[src/rtl/bk_add_operand_stage_pkg.sv]
// rtl/bk_add_operand_stage_pkg.sv - shared types and operand interleave for the Brent-Kung adder feed stage
package bk_add_operand_stage_pkg;

  localparam int W_DEFAULT = 12;

  typedef struct packed {
    logic [W_DEFAULT-1:0] a;
    logic [W_DEFAULT-1:0] b;
  } operand_pair_t;

  typedef struct packed {
    logic                 cout;
    logic [W_DEFAULT-1:0] sum;
  } add_result_t;

  // Adder expects bit pairs side by side: even positions carry A, odd positions carry B.
  function automatic logic [2*W_DEFAULT-1:0] interleave(input operand_pair_t p);
    logic [2*W_DEFAULT-1:0] v;
    v = '0;
    for (int i = 0; i < W_DEFAULT; i++) begin
      v[2*i]   = p.a[i];
      v[2*i+1] = p.b[i];
    end
    return v;
  endfunction

endpackage

[src/rtl/bk_add_operand_stage_fifo.sv]
// rtl/bk_add_operand_stage_fifo.sv - synchronous DEPTH-entry operand FIFO with head-of-queue output
module bk_operand_fifo #(
  parameter int DW    = 24,
  parameter int DEPTH = 2
) (
  input  logic          clk,
  input  logic          rst_n,
  input  logic          i_push,
  input  logic [DW-1:0] i_data,
  input  logic          i_pop,
  output logic [DW-1:0] o_head,
  output logic          o_full,
  output logic          o_empty
);

  localparam int AW = $clog2(DEPTH);
  localparam logic [AW:0] FULL_CNT = (AW+1)'(DEPTH);

  logic [DW-1:0] r_mem [DEPTH];
  logic [AW-1:0] r_wr_ptr;
  logic [AW-1:0] r_rd_ptr;
  logic [AW:0]   r_count;

  assign o_full  = (r_count == FULL_CNT);
  assign o_empty = (r_count == '0);
  assign o_head  = r_mem[r_rd_ptr];

  // Storage is not reset; occupancy alone decides what is valid.
  always_ff @(posedge clk) begin
    if (i_push) r_mem[r_wr_ptr] <= i_data;
  end

  always_ff @(posedge clk) begin
    if (!rst_n) begin
      r_wr_ptr <= '0;
      r_rd_ptr <= '0;
      r_count  <= '0;
    end else begin
      if (i_push) r_wr_ptr <= r_wr_ptr + AW'(1);
      if (i_pop)  r_rd_ptr <= r_rd_ptr + AW'(1);
      case ({i_push, i_pop})
        2'b10:   r_count <= r_count + (AW+1)'(1);
        2'b01:   r_count <= r_count - (AW+1)'(1);
        default: r_count <= r_count;
      endcase
    end
  end

endmodule

[src/rtl/bk_add_operand_stage.sv]
// rtl/bk_add_operand_stage.sv - operand FIFO feed and registered result capture around an external Brent-Kung adder
module bk_add_operand_stage
  import bk_add_operand_stage_pkg::*;
#(
  parameter int W     = W_DEFAULT,
  parameter int DEPTH = 2,
  parameter int CNT_W = 16
) (
  input  logic             clk,
  input  logic             rst_n,
  input  logic             in_valid,
  output logic             in_ready,
  input  logic [W-1:0]     in_a,
  input  logic [W-1:0]     in_b,
  output logic [2*W-1:0]   add_in,
  input  logic [W:0]       add_out,
  output logic             res_valid,
  input  logic             res_ready,
  output logic [W-1:0]     res_sum,
  output logic             res_cout,
  output logic [CNT_W-1:0] txn_count
);

  operand_pair_t    w_in_pair;
  operand_pair_t    w_head;
  logic             w_full;
  logic             w_empty;
  logic             w_push;
  logic             w_cap;
  logic             w_consume;
  add_result_t      r_res;
  logic             r_res_valid;
  logic [CNT_W-1:0] r_txn;

  assign w_in_pair = {in_a, in_b};
  assign w_push    = in_valid & ~w_full;
  assign w_cap     = ~w_empty & (~r_res_valid | res_ready);
  assign w_consume = r_res_valid & res_ready;

  bk_operand_fifo #(
    .DW    ($bits(operand_pair_t)),
    .DEPTH (DEPTH)
  ) u_fifo (
    .clk     (clk),
    .rst_n   (rst_n),
    .i_push  (w_push),
    .i_data  (w_in_pair),
    .i_pop   (w_cap),
    .o_head  (w_head),
    .o_full  (w_full),
    .o_empty (w_empty)
  );

  // Idle adder inputs are held at zero so an empty FIFO does not toggle the carry tree.
  assign add_in = w_empty ? '0 : interleave(w_head);

  always_ff @(posedge clk) begin
    if (!rst_n) begin
      r_res       <= '0;
      r_res_valid <= 1'b0;
      r_txn       <= '0;
    end else begin
      if (w_cap) begin
        r_res       <= add_result_t'(add_out);
        r_res_valid <= 1'b1;
      end else if (w_consume) begin
        r_res_valid <= 1'b0;
      end
      if (w_consume) r_txn <= r_txn + CNT_W'(1);
    end
  end

  assign in_ready  = ~w_full;
  assign res_valid = r_res_valid;
  assign res_sum   = r_res.sum;
  assign res_cout  = r_res.cout;
  assign txn_count = r_txn;

endmodule

[config.mk]
export PLATFORM = ihp-sg13g2
export DESIGN_NAME = bk_add_operand_stage
export DESIGN_NICKNAME = d
export VERILOG_FILES = /design/src/rtl/bk_add_operand_stage_pkg.sv /design/src/rtl/bk_add_operand_stage_fifo.sv /design/src/rtl/bk_add_operand_stage.sv
export SDC_FILE = /design/constraint.sdc
export NUM_CORES = 1
export LEC_CHECK = 0
export BUFFER_PORTS_ARGS = -buffer_cell sg13g2_buf_2
export CAP_MARGIN = 20
export CORE_AREA = 35 35 137 160
export DETAILED_ROUTE_END_ITERATION = 10
export DIE_AREA = 0 0 172 195
export PLACE_DENSITY_LB_ADDON = 0.25
export SLEW_MARGIN = 20
export SYNTH_ARGS = -nofsm -noshare
export SYNTH_HDL_FRONTEND = slang
export SYNTH_HIERARCHICAL = 1
export SYNTH_SLANG_ARGS = --single-unit
[constraint.sdc]
create_clock -name clk -period 3.8 [get_ports clk]
set_clock_uncertainty 0.15 [all_clocks]
set_input_delay 1.14 -clock clk [delete_from_list [all_inputs] [get_ports clk]]
set_output_delay 1.14 -clock clk [all_outputs]
set_load 0.05 [all_outputs]
**After elaboration in Yosys (flattened, before gate mapping)**

Memory sizes are Yosys's and may differ from the RTL's. A register that Yosys moved wholly into a read port is not among the register bits.
Cells that the tools add are included.
W data, S select, Z words.

- Register bits after elaboration: 34
- RAM bits: 48
- Memories: 1

Memories:

| name | depth | bits a word | read ports | clocked after Yosys merged registers in | wr ports | line | source |
|---|---|---|---|---|---|---|---|
| u_fifo.r_mem | 2 | 24 | 1 | 1 | 1 | bk_add_operand_stage_fifo.sv:19 | `logic [DW-1:0] r_mem [DEPTH];` |

- Add/sub/neg operators: 5
- Eq/ne operators: 3
- Mux-type cells: 8
- Bitwise operators: 7
- Reductions and logical operators: 3

Operators by type and width:

| cell | count |
|---|---|
| $mux W24 | 1 |
| $add A16 B1 Y16 const B | 1 |
| $mux W1 | 6 |
| $eq A2 B2 Y1 const B | 2 |
| $pmux W2 S2 | 1 |
| $reduce_bool A2 Y1 | 2 |
| $and A1 B1 Y1 | 3 |
| $not A1 Y1 | 3 |
| $add A1 B1 Y1 const B | 2 |
| $add A2 B1 Y2 const B | 1 |
| $eq A2 B1 Y1 const B | 1 |
| $logic_not A2 Y1 | 1 |
| $sub A2 B1 Y2 const B | 1 |
| $or A1 B1 Y1 | 1 |

**Longest topological paths before layout**

Gate-level depths: netlist of run 1.

- Word-level depth: 5
- Gate-level depth with buffers: 8
- Depth with buffers taken out: 5

**By module**

The synthesis of run 1 kept the hierarchy.

By module, submodules not included:

| module | instances | cells each | area each (um^2) |
|---|---|---|---|
| bk_operand_fifo | 1 | 152 | 4229.3 |
| bk_add_operand_stage | 1 | 171 | 2788.7 |

**Worst setup path after synthesis of run 1**

Ideal clock, no wire load.

- Path type: input to register
- Start: input port res_ready
- End: register u_fifo.r_count[1]
- Library setup time: 0.118 ns
- Arrival time: 1.938 ns
- Required time: 3.532 ns
- Setup slack: 1.594 ns
- Cell stages on the path: 7
- Path through: nand2b_1 nor2b_1 buf_2 buf_1 nor2b_1 a22oi_1 mux2_1

- Longest elaborated chain between the ends: 4

RTL lines:

| item | line | source |
|---|---|---|
| start, declared | bk_add_operand_stage.sv:18 | `input logic res_ready,` |
| $or A1 B1 Y1 (*) | bk_add_operand_stage.sv:37 | `assign w_cap = ~w_empty & (~r_res_valid \| res_ready);` |
| $and A1 B1 Y1 (*) | bk_add_operand_stage.sv:37 |  |
| named net w_cap | bk_add_operand_stage.sv:29 | `logic w_cap;` |
| $eq A2 B1 Y1 / $eq A2 B2 Y1 (equally long branches) | bk_add_operand_stage_fifo.sv:41 | `case ({i_push, i_pop})` |
| $pmux W2 S2 / $reduce_bool A2 Y1 (equally long branches) | n/a |  |
| end signal, assigned | bk_add_operand_stage_fifo.sv:42 | `2'b10: r_count <= r_count + (AW+1)'(1);` |
| end signal, assigned | bk_add_operand_stage_fifo.sv:43 | `2'b01: r_count <= r_count - (AW+1)'(1);` |
| end signal, assigned | bk_add_operand_stage_fifo.sv:44 | `default: r_count <= r_count;` |
| end, declared | bk_add_operand_stage_fifo.sv:22 | `logic [AW:0] r_count;` |

The timed path passes the listed nets; every way through them passes the cells marked *.
A chain may end at the register's enable or synchronous reset.

==> results of run 1 <==
power by group:
part           total [mW]  switching, mW  internal, mW
combinational        1.10          0.579         0.524
sequential           1.70          0.110          1.59
clock               0.556          0.229         0.328
total                3.36          0.918          2.45
Yosys cell counts:
master	count	area share, %
dfrbpq_1	83	58
mux2_1	72	19
nor2b_1	30	3.9
nand2_1	18	1.9
nor2_1	18	1.9
a21oi_1	14	1.8
nand2b_1	14	1.8
xnor2_1	11	2.3
buf_1	9	0.93
and2_1	8	1.0
nand3_1	6	0.78
xor2_1	6	1.2
buf_2	4	0.52
mux2_2	4	1.1
nand4_1	4	0.62
nor3_1	4	0.52
buf_4	3	0.62
inv_1	3	0.23
buf_8	2	0.67
nor4_1	2	0.31
tiehi	2	0.21
a22oi_1	1	0.15
and4_1	1	0.21
inv_4	1	0.16
nand2_2	1	0.16
nor2_2	1	0.16
nor4_2	1	0.31
registers in the layout (all words and copies together) (netlist names), named ones only:
signal,cells
u_fifo/r_wr_ptr,1
res_sum,12
res_valid,1
u_fifo/r_mem,48
res_cout,1
u_fifo/r_rd_ptr,1
txn_count,16
u_fifo/r_count,2
kinds of logic after synthesis:
| logic type | synth area share (%) |
|---|---|
| AOI/OAI and AO/OA | 1.964 |
| xor gates and xnor gates | 3.516 |
| buffers and inverters | 3.128 |
| DFF | 57.94 |
| muxes | 19.75 |
| other | 0.2068 |
| and+or+nand+nor | 13.50 |
per-layer routing:
layer | GRT usage [%] | up-vias | part of all wire, %
Metal4 | 0 | 0 | 0.81
Metal2 | 13.64 | 1156 | 56
Metal5 | 0 | - | 0
Metal3 | 8.890 | 19 | 43
Metal1 | - | 1480 | -
path summary, 6_finish.rpt:
check	startpoint	slack (ps)	to
worst min-delay path	res_sum[11]	150	res_sum[11]
worst max register to register	u_fifo/r_count[0]	2030	res_sum[3]
worst min register to register	res_sum[11]	150	res_sum[11]
worst max-delay path	flop	1010	add_in[19]
critical path, cell delays in order (launching register included):
cell      delay [ps]
dfrbpq_1         250
buf_1            190
buf_1            260
mux2_1           220
nor2b_1           80
buf_2            150
final cells by class:
cell class                 count  area share (%)
sequential                    83           45.73
multi-input combinational    216           30.57
timing repair buffer         116           11.41
tie                           83           6.776
clock buffer                  17           4.408
clock inverter                13          0.7959
inverter                       4          0.3061
==> flow_metrics.py, run 1 <==
metrics = {
    "status": {
        "outcome": "finished with violations",
        "violations": "max-fanout violations",
    },
    "clocking": {
        "cts_buffer_depth": 2,
        "cts_setup_buffers": 0,
        "cts_tree": "built",
        "cts_num_sinks": 83,
        "cts_root_buf": "buf_4",
        "clk_pin_slew_worst_paths_ps": 30,
        "cts-htree-levels": 4,
        "cts_buffers": 17,
        "ctsHoldBuffers": 0,
        "ctsResizeCount": 0,
        "clock_latency_ps": 330,
    },
    "final_layout": {
        "final_common_cell": "buf_2",
        "diodes": 0,
        "drive_above_1_share_pct": 22.56,
        "syn_to_final_growth_pct": 26.68,
        "fin_cells": 532,
        "multi_input_area_um2": 2718,
        "final_cell_mix": "buf_2, dfrbpq_1, tiehi, mux2_1, nor2b_1",
        "layout.nets": 562,
        "fillers": 554,
        "final_util_pct": 72.23,
        "regArea_um2": 4066,
        "design_area_um2": 8891,
    },
    "route": {
        "routedLengthmetal2_mm": 7.555,
        "viasPerCell": 4.991,
        "ant_nets": 0,
        "dr.first_iter.drc_count": 107,
        "wl_mm": 13.52,
        "drtPass1Iterations": 4,
        "route.metal4.wl_um": 109,
        "metal3_length_mm": 5.852,
        "post_drt_wl_per_cell_um": 25.41,
        "vias": 2655,
        "drc_errors": 0,
    },
    "die": {
        "taps": 0,
        "dieArea_um2": 33540,
        "die_w_um": 172,
        "die_y_um": 195,
        "ioPinCount": 96,
        "start_util_pct": 57.02,
        "coreArea_um2": 12310,
        "row_count": 32,
    },
    "hold_path": {
        "holdPathStages": 2,
        "hp-class": "flop to flop",
    },
    "power": {
        "peakVddDrop_mv": 2.374,
        "p_total_mw": 3.364,
        "p_leak_nw": 268.5,
        "powerDensity_nw_per_um2": 378.4,
    },
    "grt": {
        "grt_pass1_wl_mm": 20.22,
        "overflow": 0,
        "grt_usage_pct": 5.531,
        "grt_pass1_vias": 2868,
        "grt_antenna_before_repair": 0,
        "grt_max_degree": 17,
    },
    "timing": {
        "fin_crit_sh_pct": 73.32,
        "slew_headroom_pct": 81.87,
        "hold_viol": 0,
        "worst_slew_pin_slew_ps": 454.6,
        "worst_slack_ps": 1014,
        "period_needed_ps": 2786,
        "fmax_mhz": 358.9,
        "finalSetupTns_ps": 0,
        "drv_fanout": 1,
        "drv_slew": 0,
        "hold_slack_ps": 154.0,
        "rsz0062_at_grt": "no",
        "setup_viol": 0,
    },
    "placement": {
        "gp_congestion": 0.5380,
        "post-dp-hpwl_mm": 11.14,
        "postPlaceCellArea_um2": 8428,
        "placedCellCount": 502,
        "portBuffers": 95,
        "place_ws_ps": 1158,
    },
    "worst_setup_path": {
        "path_class": "flop to output port",
        "worst-path-max-fanout": 8,
        "worst_ep_arrival_time_ps": 1500,
        "worstPathRequired_ps": 2510,
        "cp-end-kind": "output port",
        "r2r_cells": 8,
        "startpoint_type": "flop",
    },
    "logic_synthesis": {
        "syn-cell-area_um2": 7018,
        "yosysWarningCount": 4,
        "synth_seq_area_share_pct": 57.94,
        "avgSynthCellArea_um2": 21.73,
        "synth_cells": 323,
        "ys_types": 27,
        "ys_ff_latch": 83,
    },
    "job": {
        "cap_violations": 0,
    },
}
Note: power is estimated with default switching activity, not from simulation.
==> run 2, diff against run 1 <==
--- a/config.mk
+++ b/config.mk
@@ -5,11 +5,12 @@
 export SDC_FILE = /design/constraint.sdc
 export NUM_CORES = 1
 export LEC_CHECK = 0
+export ABC_AREA = 1
 export BUFFER_PORTS_ARGS = -buffer_cell sg13g2_buf_2
 export CAP_MARGIN = 20
-export CORE_AREA = 35 35 137 160
+export CORE_AREA = 35 35 140 164
 export DETAILED_ROUTE_END_ITERATION = 10
-export DIE_AREA = 0 0 172 195
+export DIE_AREA = 0 0 175 199
 export PLACE_DENSITY_LB_ADDON = 0.25
 export SLEW_MARGIN = 20
 export SYNTH_ARGS = -nofsm -noshare
==> constraint.sdc (replaced) <==
create_clock -name clk -period 2.7 [get_ports clk]
set_clock_uncertainty 0.15 [all_clocks]
set_input_delay 0.81 -clock clk [delete_from_list [all_inputs] [get_ports clk]]
set_output_delay 0.81 -clock clk [all_outputs]
set_load 0.05 [all_outputs]
==> run 2 against run 1 <==
The flow still finishes with violations (max-fanout violations); first-iteration DRC count rose by 9.3%; sequential share of layout area increased by 0.10 points; count of clock-buffer cells in the layout stayed put; clock power increased by 41%; final cell count increased by 17%; area after synthesis shrank 0.34%; critical endpoint is now add_in[13]; highest routed layer unchanged.
==> flow_metrics.py, run 2 <==
metrics = {
    "logic_synthesis": {
        "yosysWarningCount": 4,
        "synth.area.top_cells": "dfrbpq_1, o21ai_1, nand2_1",
        "synth_cells": 412,
        "synth_common_cells": "dfrbpq_1, nand2_1, o21ai_1",
        "synth_top_area_share_pct": 58.13,
        "ys_ff_latch": 83,
        "synth_top_area_cell": "dfrbpq_1",
        "yosys.area_share.simple_pct": 16.99,
        "ys_types": 23,
        "avgSynthCellArea_um2": 16.98,
        "synth_compound_gate_area_share_pct": 10.25,
        "synth_seq_area_share_pct": 58.13,
        "synth.most_common_cell": "dfrbpq_1",
        "synth_comb_area_leader": "simple AND/OR/NAND/NOR gates",
        "synth_ff_type": "dfrbpq_1",
        "yosys.area_share.xor_xnor_pct": 0.4150,
        "synthMuxAreaShare_pct": 6.226,
        "syn-cell-area_um2": 6995,
    },
    "die": {
        "die_w_um": 175,
        "die_y_um": 199,
        "start_util_pct": 53.59,
        "taps": 0,
        "coreArea_um2": 13050,
        "row_count": 33,
        "dieArea_um2": 34830,
        "ioPinCount": 96,
    },
    "clocking": {
        "cts_root_buf": "buf_4",
        "cts_setup_buffers": 0,
        "cts_buffers": 17,
        "ctsHoldBuffers": 0,
        "cts_tree": "built",
        "cts_num_sinks": 83,
        "clock_latency_ps": 330,
        "ctsResizeCount": 0,
        "cts_buffer_depth": 2,
        "cts-htree-levels": 4,
        "clk_pin_slew_worst_paths_ps": 40,
    },
    "final_layout": {
        "syn_to_final_growth_pct": 26.82,
        "design_area_um2": 8871,
        "final_cell_mix": "buf_2, dfrbpq_1, tiehi, inv_1, nand2_1",
        "fillers": 662,
        "layout.nets": 654,
        "drive_above_1_share_pct": 19.39,
        "final_common_cell": "buf_2",
        "diodes": 0,
        "largest_reg_flops": 48,
        "regMostFlops": "u_fifo/r_mem",
    },
    "route": {
        "drc_errors": 0,
        "ant_nets": 0,
        "wl_mm": 13.73,
        "viasPerCell": 4.822,
        "dr.first_iter.drc_count": 117,
        "post_drt_wl_per_cell_um": 22.00,
        "vias": 3009,
        "drtPass1Iterations": 4,
    },
    "worst_setup_path": {
        "worst-path-max-fanout": 8,
        "slowest_stage": "nor2_1",
        "worstPathRequired_ps": 1740,
        "worstPathCellList": "nor2_1 -> buf_1 -> buf_1 -> nor2b_1 -> buf_2",
        "path_class": "flop to output port",
        "max_stage_delay_ps": 290,
        "worst_ep_arrival_time_ps": 1450,
        "startpoint_type": "flop",
        "cpMostUsedCell": "buf_1",
        "cp-end-kind": "output port",
    },
    "job": {
        "cap_violations": 0,
    },
    "grt": {
        "grt_usage_pct": 5.357,
        "overflow": 0,
        "grt_pass1_vias": 3208,
        "grt_pass1_wl_mm": 21.00,
        "grt_max_degree": 17,
        "grt_antenna_before_repair": 0,
    },
    "timing": {
        "rsz0062_at_grt": "no",
        "drv_slew": 0,
        "setup_viol": 0,
        "worst_slew_pin_slew_ps": 343.5,
        "slew_headroom_pct": 86.30,
        "finalSetupTns_ps": 0,
        "drv_fanout": 1,
        "fin_crit_sh_pct": 89.14,
        "hold_viol": 0,
        "period_needed_ps": 2407,
        "fmax_mhz": 415.5,
    },
    "hold_path": {
        "hp-class": "flop to flop",
    },
    "power": {
        "peakVddDrop_mv": 7.905,
        "p_total_mw": 4.810,
        "powerDensity_nw_per_um2": 542.3,
        "p_leak_nw": 307.5,
    },
    "status": {
        "outcome": "finished with violations",
        "violations": "max-fanout violations",
    },
    "placement": {
        "gp_congestion": 0.5344,
        "postPlaceCellArea_um2": 8408,
        "portBuffers": 95,
        "post-dp-hpwl_mm": 11.19,
    },
}
## run 2: cell types whose count changed in the layout (fill, tap and decap cells not counted), moves of 5 or more
cell      delta
nor2_1       +5
and2_1       -7
xor2_1       -5
mux2_1      -48
buf_1        +5
nor3_1      +10
nand2_1     +46
nand2b_1    -12
xnor2_1     -10
o21ai_1     +62
inv_1       +51
## run 2: worst max-delay path: cells and delay by family (launching register included)
family        cells  cell delay [ps]
simple gates      2              360
flops             1              210
buf+inv           3              530
## run 2: power by group
part	switching (mW)	internal, mW
Combinational	0.978	0.600
Sequential	0.153	2.29
Clock	0.324	0.461
## run 2: cells by family after synthesis
| group | after synthesis |
|---|---|
| and+or+nand+nor | 145 |
| muxes | 24 |
| AOI/OAI and AO/OA | 79 |
| xor gates and xnor gates | 2 |
| DFF | 83 |
| other | 2 |
| buffers and inverters | 77 |
## run 2: final cells by class
class,count,area [µm²],share of cell area (%)
Timing Repair Buffer,123,1069,12.05
Clock buffer,17,391.9,4.418
Inverter,55,301.2,3.395
Sequential cell,83,4066,45.84
Multi-Input combinational cell,250,2370,26.71
Clock inverter,13,70.76,0.7977
Tie cell,83,602.4,6.791
## run 2: per-stage QoR
| step | setup slack (ps) | std cells | hold WS [ps] | utilization, % |
|---|---|---|---|---|
| after floorplan | 676.9 | 493 | 116.6 | - |
| after global placement | 536.8 | 594 | 126.9 | 64.41 |
| after detailed placement | 478.6 | 594 | 131.4 | 64.41 |
| after CTS | 242.2 | 624 | 142.1 | 67.96 |
| after global routing | 128.1 | 624 | 152.7 | 67.96 |
| final | 293.3 | 624 | 136.5 | 67.96 |
## run 2: per-layer routing
metal / global-route usage, % / vias up / wire length, µm
Metal1: - / 1705 / -
Metal2: 13.24 / 1277 / 7498
Metal3: 8.673 / 27 / 6132
Metal4: 0 / 0 / 100
Metal5: 0 / - / 0
## run 2: path summary, 6_finish.rpt
| kind | start | end | slack [ps] | cells past startpoint |
|---|---|---|---|---|
| setup / recovery | u_fifo/r_count[0] | add_in[13] | 290 | 5 |
| hold / removal | u_fifo/r_mem[0][8] | u_fifo/r_mem[0][8] | 140 | 2 |
| setup reg to reg | u_fifo/r_count[0] | res_sum[6] | 1050 | 7 |
| hold reg to reg | u_fifo/r_mem[0][8] | u_fifo/r_mem[0][8] | 140 | 2 |
==> run 3, diff against run 2 <==
--- a/config.mk
+++ b/config.mk
@@ -8,9 +8,10 @@
 export ABC_AREA = 1
 export BUFFER_PORTS_ARGS = -buffer_cell sg13g2_buf_2
 export CAP_MARGIN = 20
-export CORE_AREA = 35 35 140 164
+export CORE_AREA = 35 35 166 194
 export DETAILED_ROUTE_END_ITERATION = 10
-export DIE_AREA = 0 0 175 199
+export DIE_AREA = 0 0 201 229
+export MAX_ROUTING_LAYER = Metal4
 export PLACE_DENSITY_LB_ADDON = 0.25
 export SLEW_MARGIN = 20
 export SYNTH_ARGS = -nofsm -noshare
==> constraint.sdc (replaced) <==
create_clock -name clk -period 2.9 [get_ports clk]
set_clock_uncertainty 0.15 [all_clocks]
set_input_delay 0.87 -clock clk [delete_from_list [all_inputs] [get_ports clk]]
set_output_delay 0.87 -clock clk [all_outputs]
set_load 0.05 [all_outputs]
==> run 3 against run 2 <==
Via count is 0.30% higher; highest routed layer unchanged; register-to-register slack better by 200 ps; largest cell class unchanged; power is 3.6% higher; cell area is 4.5% higher; global-route usage is 0.58 points higher; final cell count is 0.80% higher; hold slack better by 2.0 ps; non-clock buffer count is 5 higher; sequential power is 7% lower; the flow still finishes with violations (max-fanout violations); core utilization is 22 points lower; first-iteration DRC count is 16% higher.
==> flow_metrics.py, run 3 (synthesis results as in run 2) <==
metrics = {
    "status": {
        "outcome": "finished with violations",
        "violations": "max-fanout violations",
    },
    "final_layout": {
        "final_cell_mix": "buf_2, dfrbpq_1, tiehi, inv_1, nand2_1",
        "fillers": 1265,
        "design_area_um2": 9268,
        "diodes": 0,
        "fin_cells": 629,
        "drive_above_1_share_pct": 19.08,
        "regArea_um2": 4066,
        "final_util_pct": 45.80,
        "regMostFlops": "u_fifo/r_mem",
        "final_common_cell": "buf_2",
        "multi_input_area_um2": 2370,
        "largest_reg_flops": 48,
        "syn_to_final_growth_pct": 32.50,
        "layout.nets": 659,
    },
    "grt": {
        "grt_pass1_wl_mm": 21.82,
        "grt_antenna_before_repair": 0,
        "overflow": 0,
        "grt_pass1_vias": 3296,
        "grt_max_degree": 17,
        "grt_usage_pct": 5.939,
    },
    "clocking": {
        "cts_buffers": 17,
        "ctsHoldBuffers": 0,
        "cts_buffer_depth": 2,
        "clk_pin_slew_worst_paths_ps": 30,
        "cts-htree-levels": 4,
        "cts_setup_buffers": 0,
        "clock_latency_ps": 300,
        "ctsResizeCount": 0,
        "cts_root_buf": "buf_8",
        "cts_num_sinks": 83,
        "cts_tree": "built",
    },
    "timing": {
        "hold_viol": 0,
        "setup_viol": 0,
        "fmax_mhz": 413.2,
        "hold_slack_ps": 138.4,
        "slew_headroom_pct": 85.82,
        "period_needed_ps": 2420,
        "fin_crit_sh_pct": 83.46,
        "worst_slew_pin_slew_ps": 355.4,
        "drv_fanout": 1,
        "drv_slew": 0,
        "worst_slack_ps": 479.7,
        "rsz0062_at_grt": "no",
        "finalSetupTns_ps": 0,
    },
    "placement": {
        "placedCellCount": 599,
        "portBuffers": 95,
        "post-dp-hpwl_mm": 11.89,
        "postPlaceCellArea_um2": 8448,
        "place_ws_ps": 536.2,
        "gp_congestion": 0.6782,
    },
    "die": {
        "ioPinCount": 96,
        "taps": 0,
        "row_count": 41,
        "die_w_um": 201,
        "die_y_um": 229,
        "coreArea_um2": 20230,
        "start_util_pct": 34.57,
        "dieArea_um2": 46030,
    },
    "worst_setup_path": {
        "startpoint_type": "flop",
        "worstPathRequired_ps": 1880,
        "max_stage_delay_ps": 300,
        "slowest_stage": "nor2_1",
        "cp-end-kind": "output port",
        "path_class": "flop to output port",
        "cpMostUsedCell": "buf_1",
        "worstPathCellList": "nor2_1 -> buf_1 -> buf_1 -> nor2b_1 -> buf_2",
        "worst_ep_arrival_time_ps": 1400,
        "worst-path-max-fanout": 7,
    },
    "route": {
        "drtPass1Iterations": 4,
        "viasPerCell": 4.798,
        "vias": 3018,
        "dr.first_iter.drc_count": 136,
        "wl_mm": 14.66,
        "post_drt_wl_per_cell_um": 23.31,
        "ant_nets": 0,
        "drc_errors": 0,
    },
    "job": {
        "cap_violations": 0,
    },
    "power": {
        "powerDensity_nw_per_um2": 537.7,
        "p_leak_nw": 729.8,
        "peakVddDrop_mv": 8.789,
        "p_total_mw": 4.983,
    },
    "hold_path": {
        "hp-class": "flop to flop",
    },
}
## run 3: cell type report
type / count / area share, %
flip-flops and latches: 83 / 43.87
multi-input cells: 250 / 25.57
repair buffers: 128 / 11.96
clock buffers: 17 / 8.085
tie cells: 83 / 6.500
inverters: 55 / 3.250
clock inverters: 13 / 0.7635
## run 3: worst paths after layout
kind / start / endpoint / slack (ps) / cells after the start
max: u_fifo/r_count[0] / add_in[17] / 480 / 5
min: u_fifo/r_mem[0][8] / u_fifo/r_mem[0][8] / 140 / 2
max reg2reg: res_valid / txn_count[15] / 1250 / 9
min reg2reg: u_fifo/r_mem[0][8] / u_fifo/r_mem[0][8] / 140 / 2
## run 3: routing by layer
layer | vias up | routed length, µm | global-route usage, %
Metal2 | 1289 | 7508 | 10.01
Metal3 | 11 | 7101 | 7.421
Metal5 | - | 0 | -
Metal4 | 0 | 53 | 0
Metal1 | 1718 | - | -
## run 3: power breakdown
| group | total [mW] | internal (mW) | switching (mW) |
|---|---|---|---|
| clock | 1.22 | 0.838 | 0.380 |
| combinational | 1.47 | 0.565 | 0.907 |
| sequential | 2.29 | 2.14 | 0.153 |
## run 3: critical path: cells and delay by family, from the launching register on
kind	cells	cell delay, ps
flops	1	210
buf+inv	3	500
simple gates	2	380
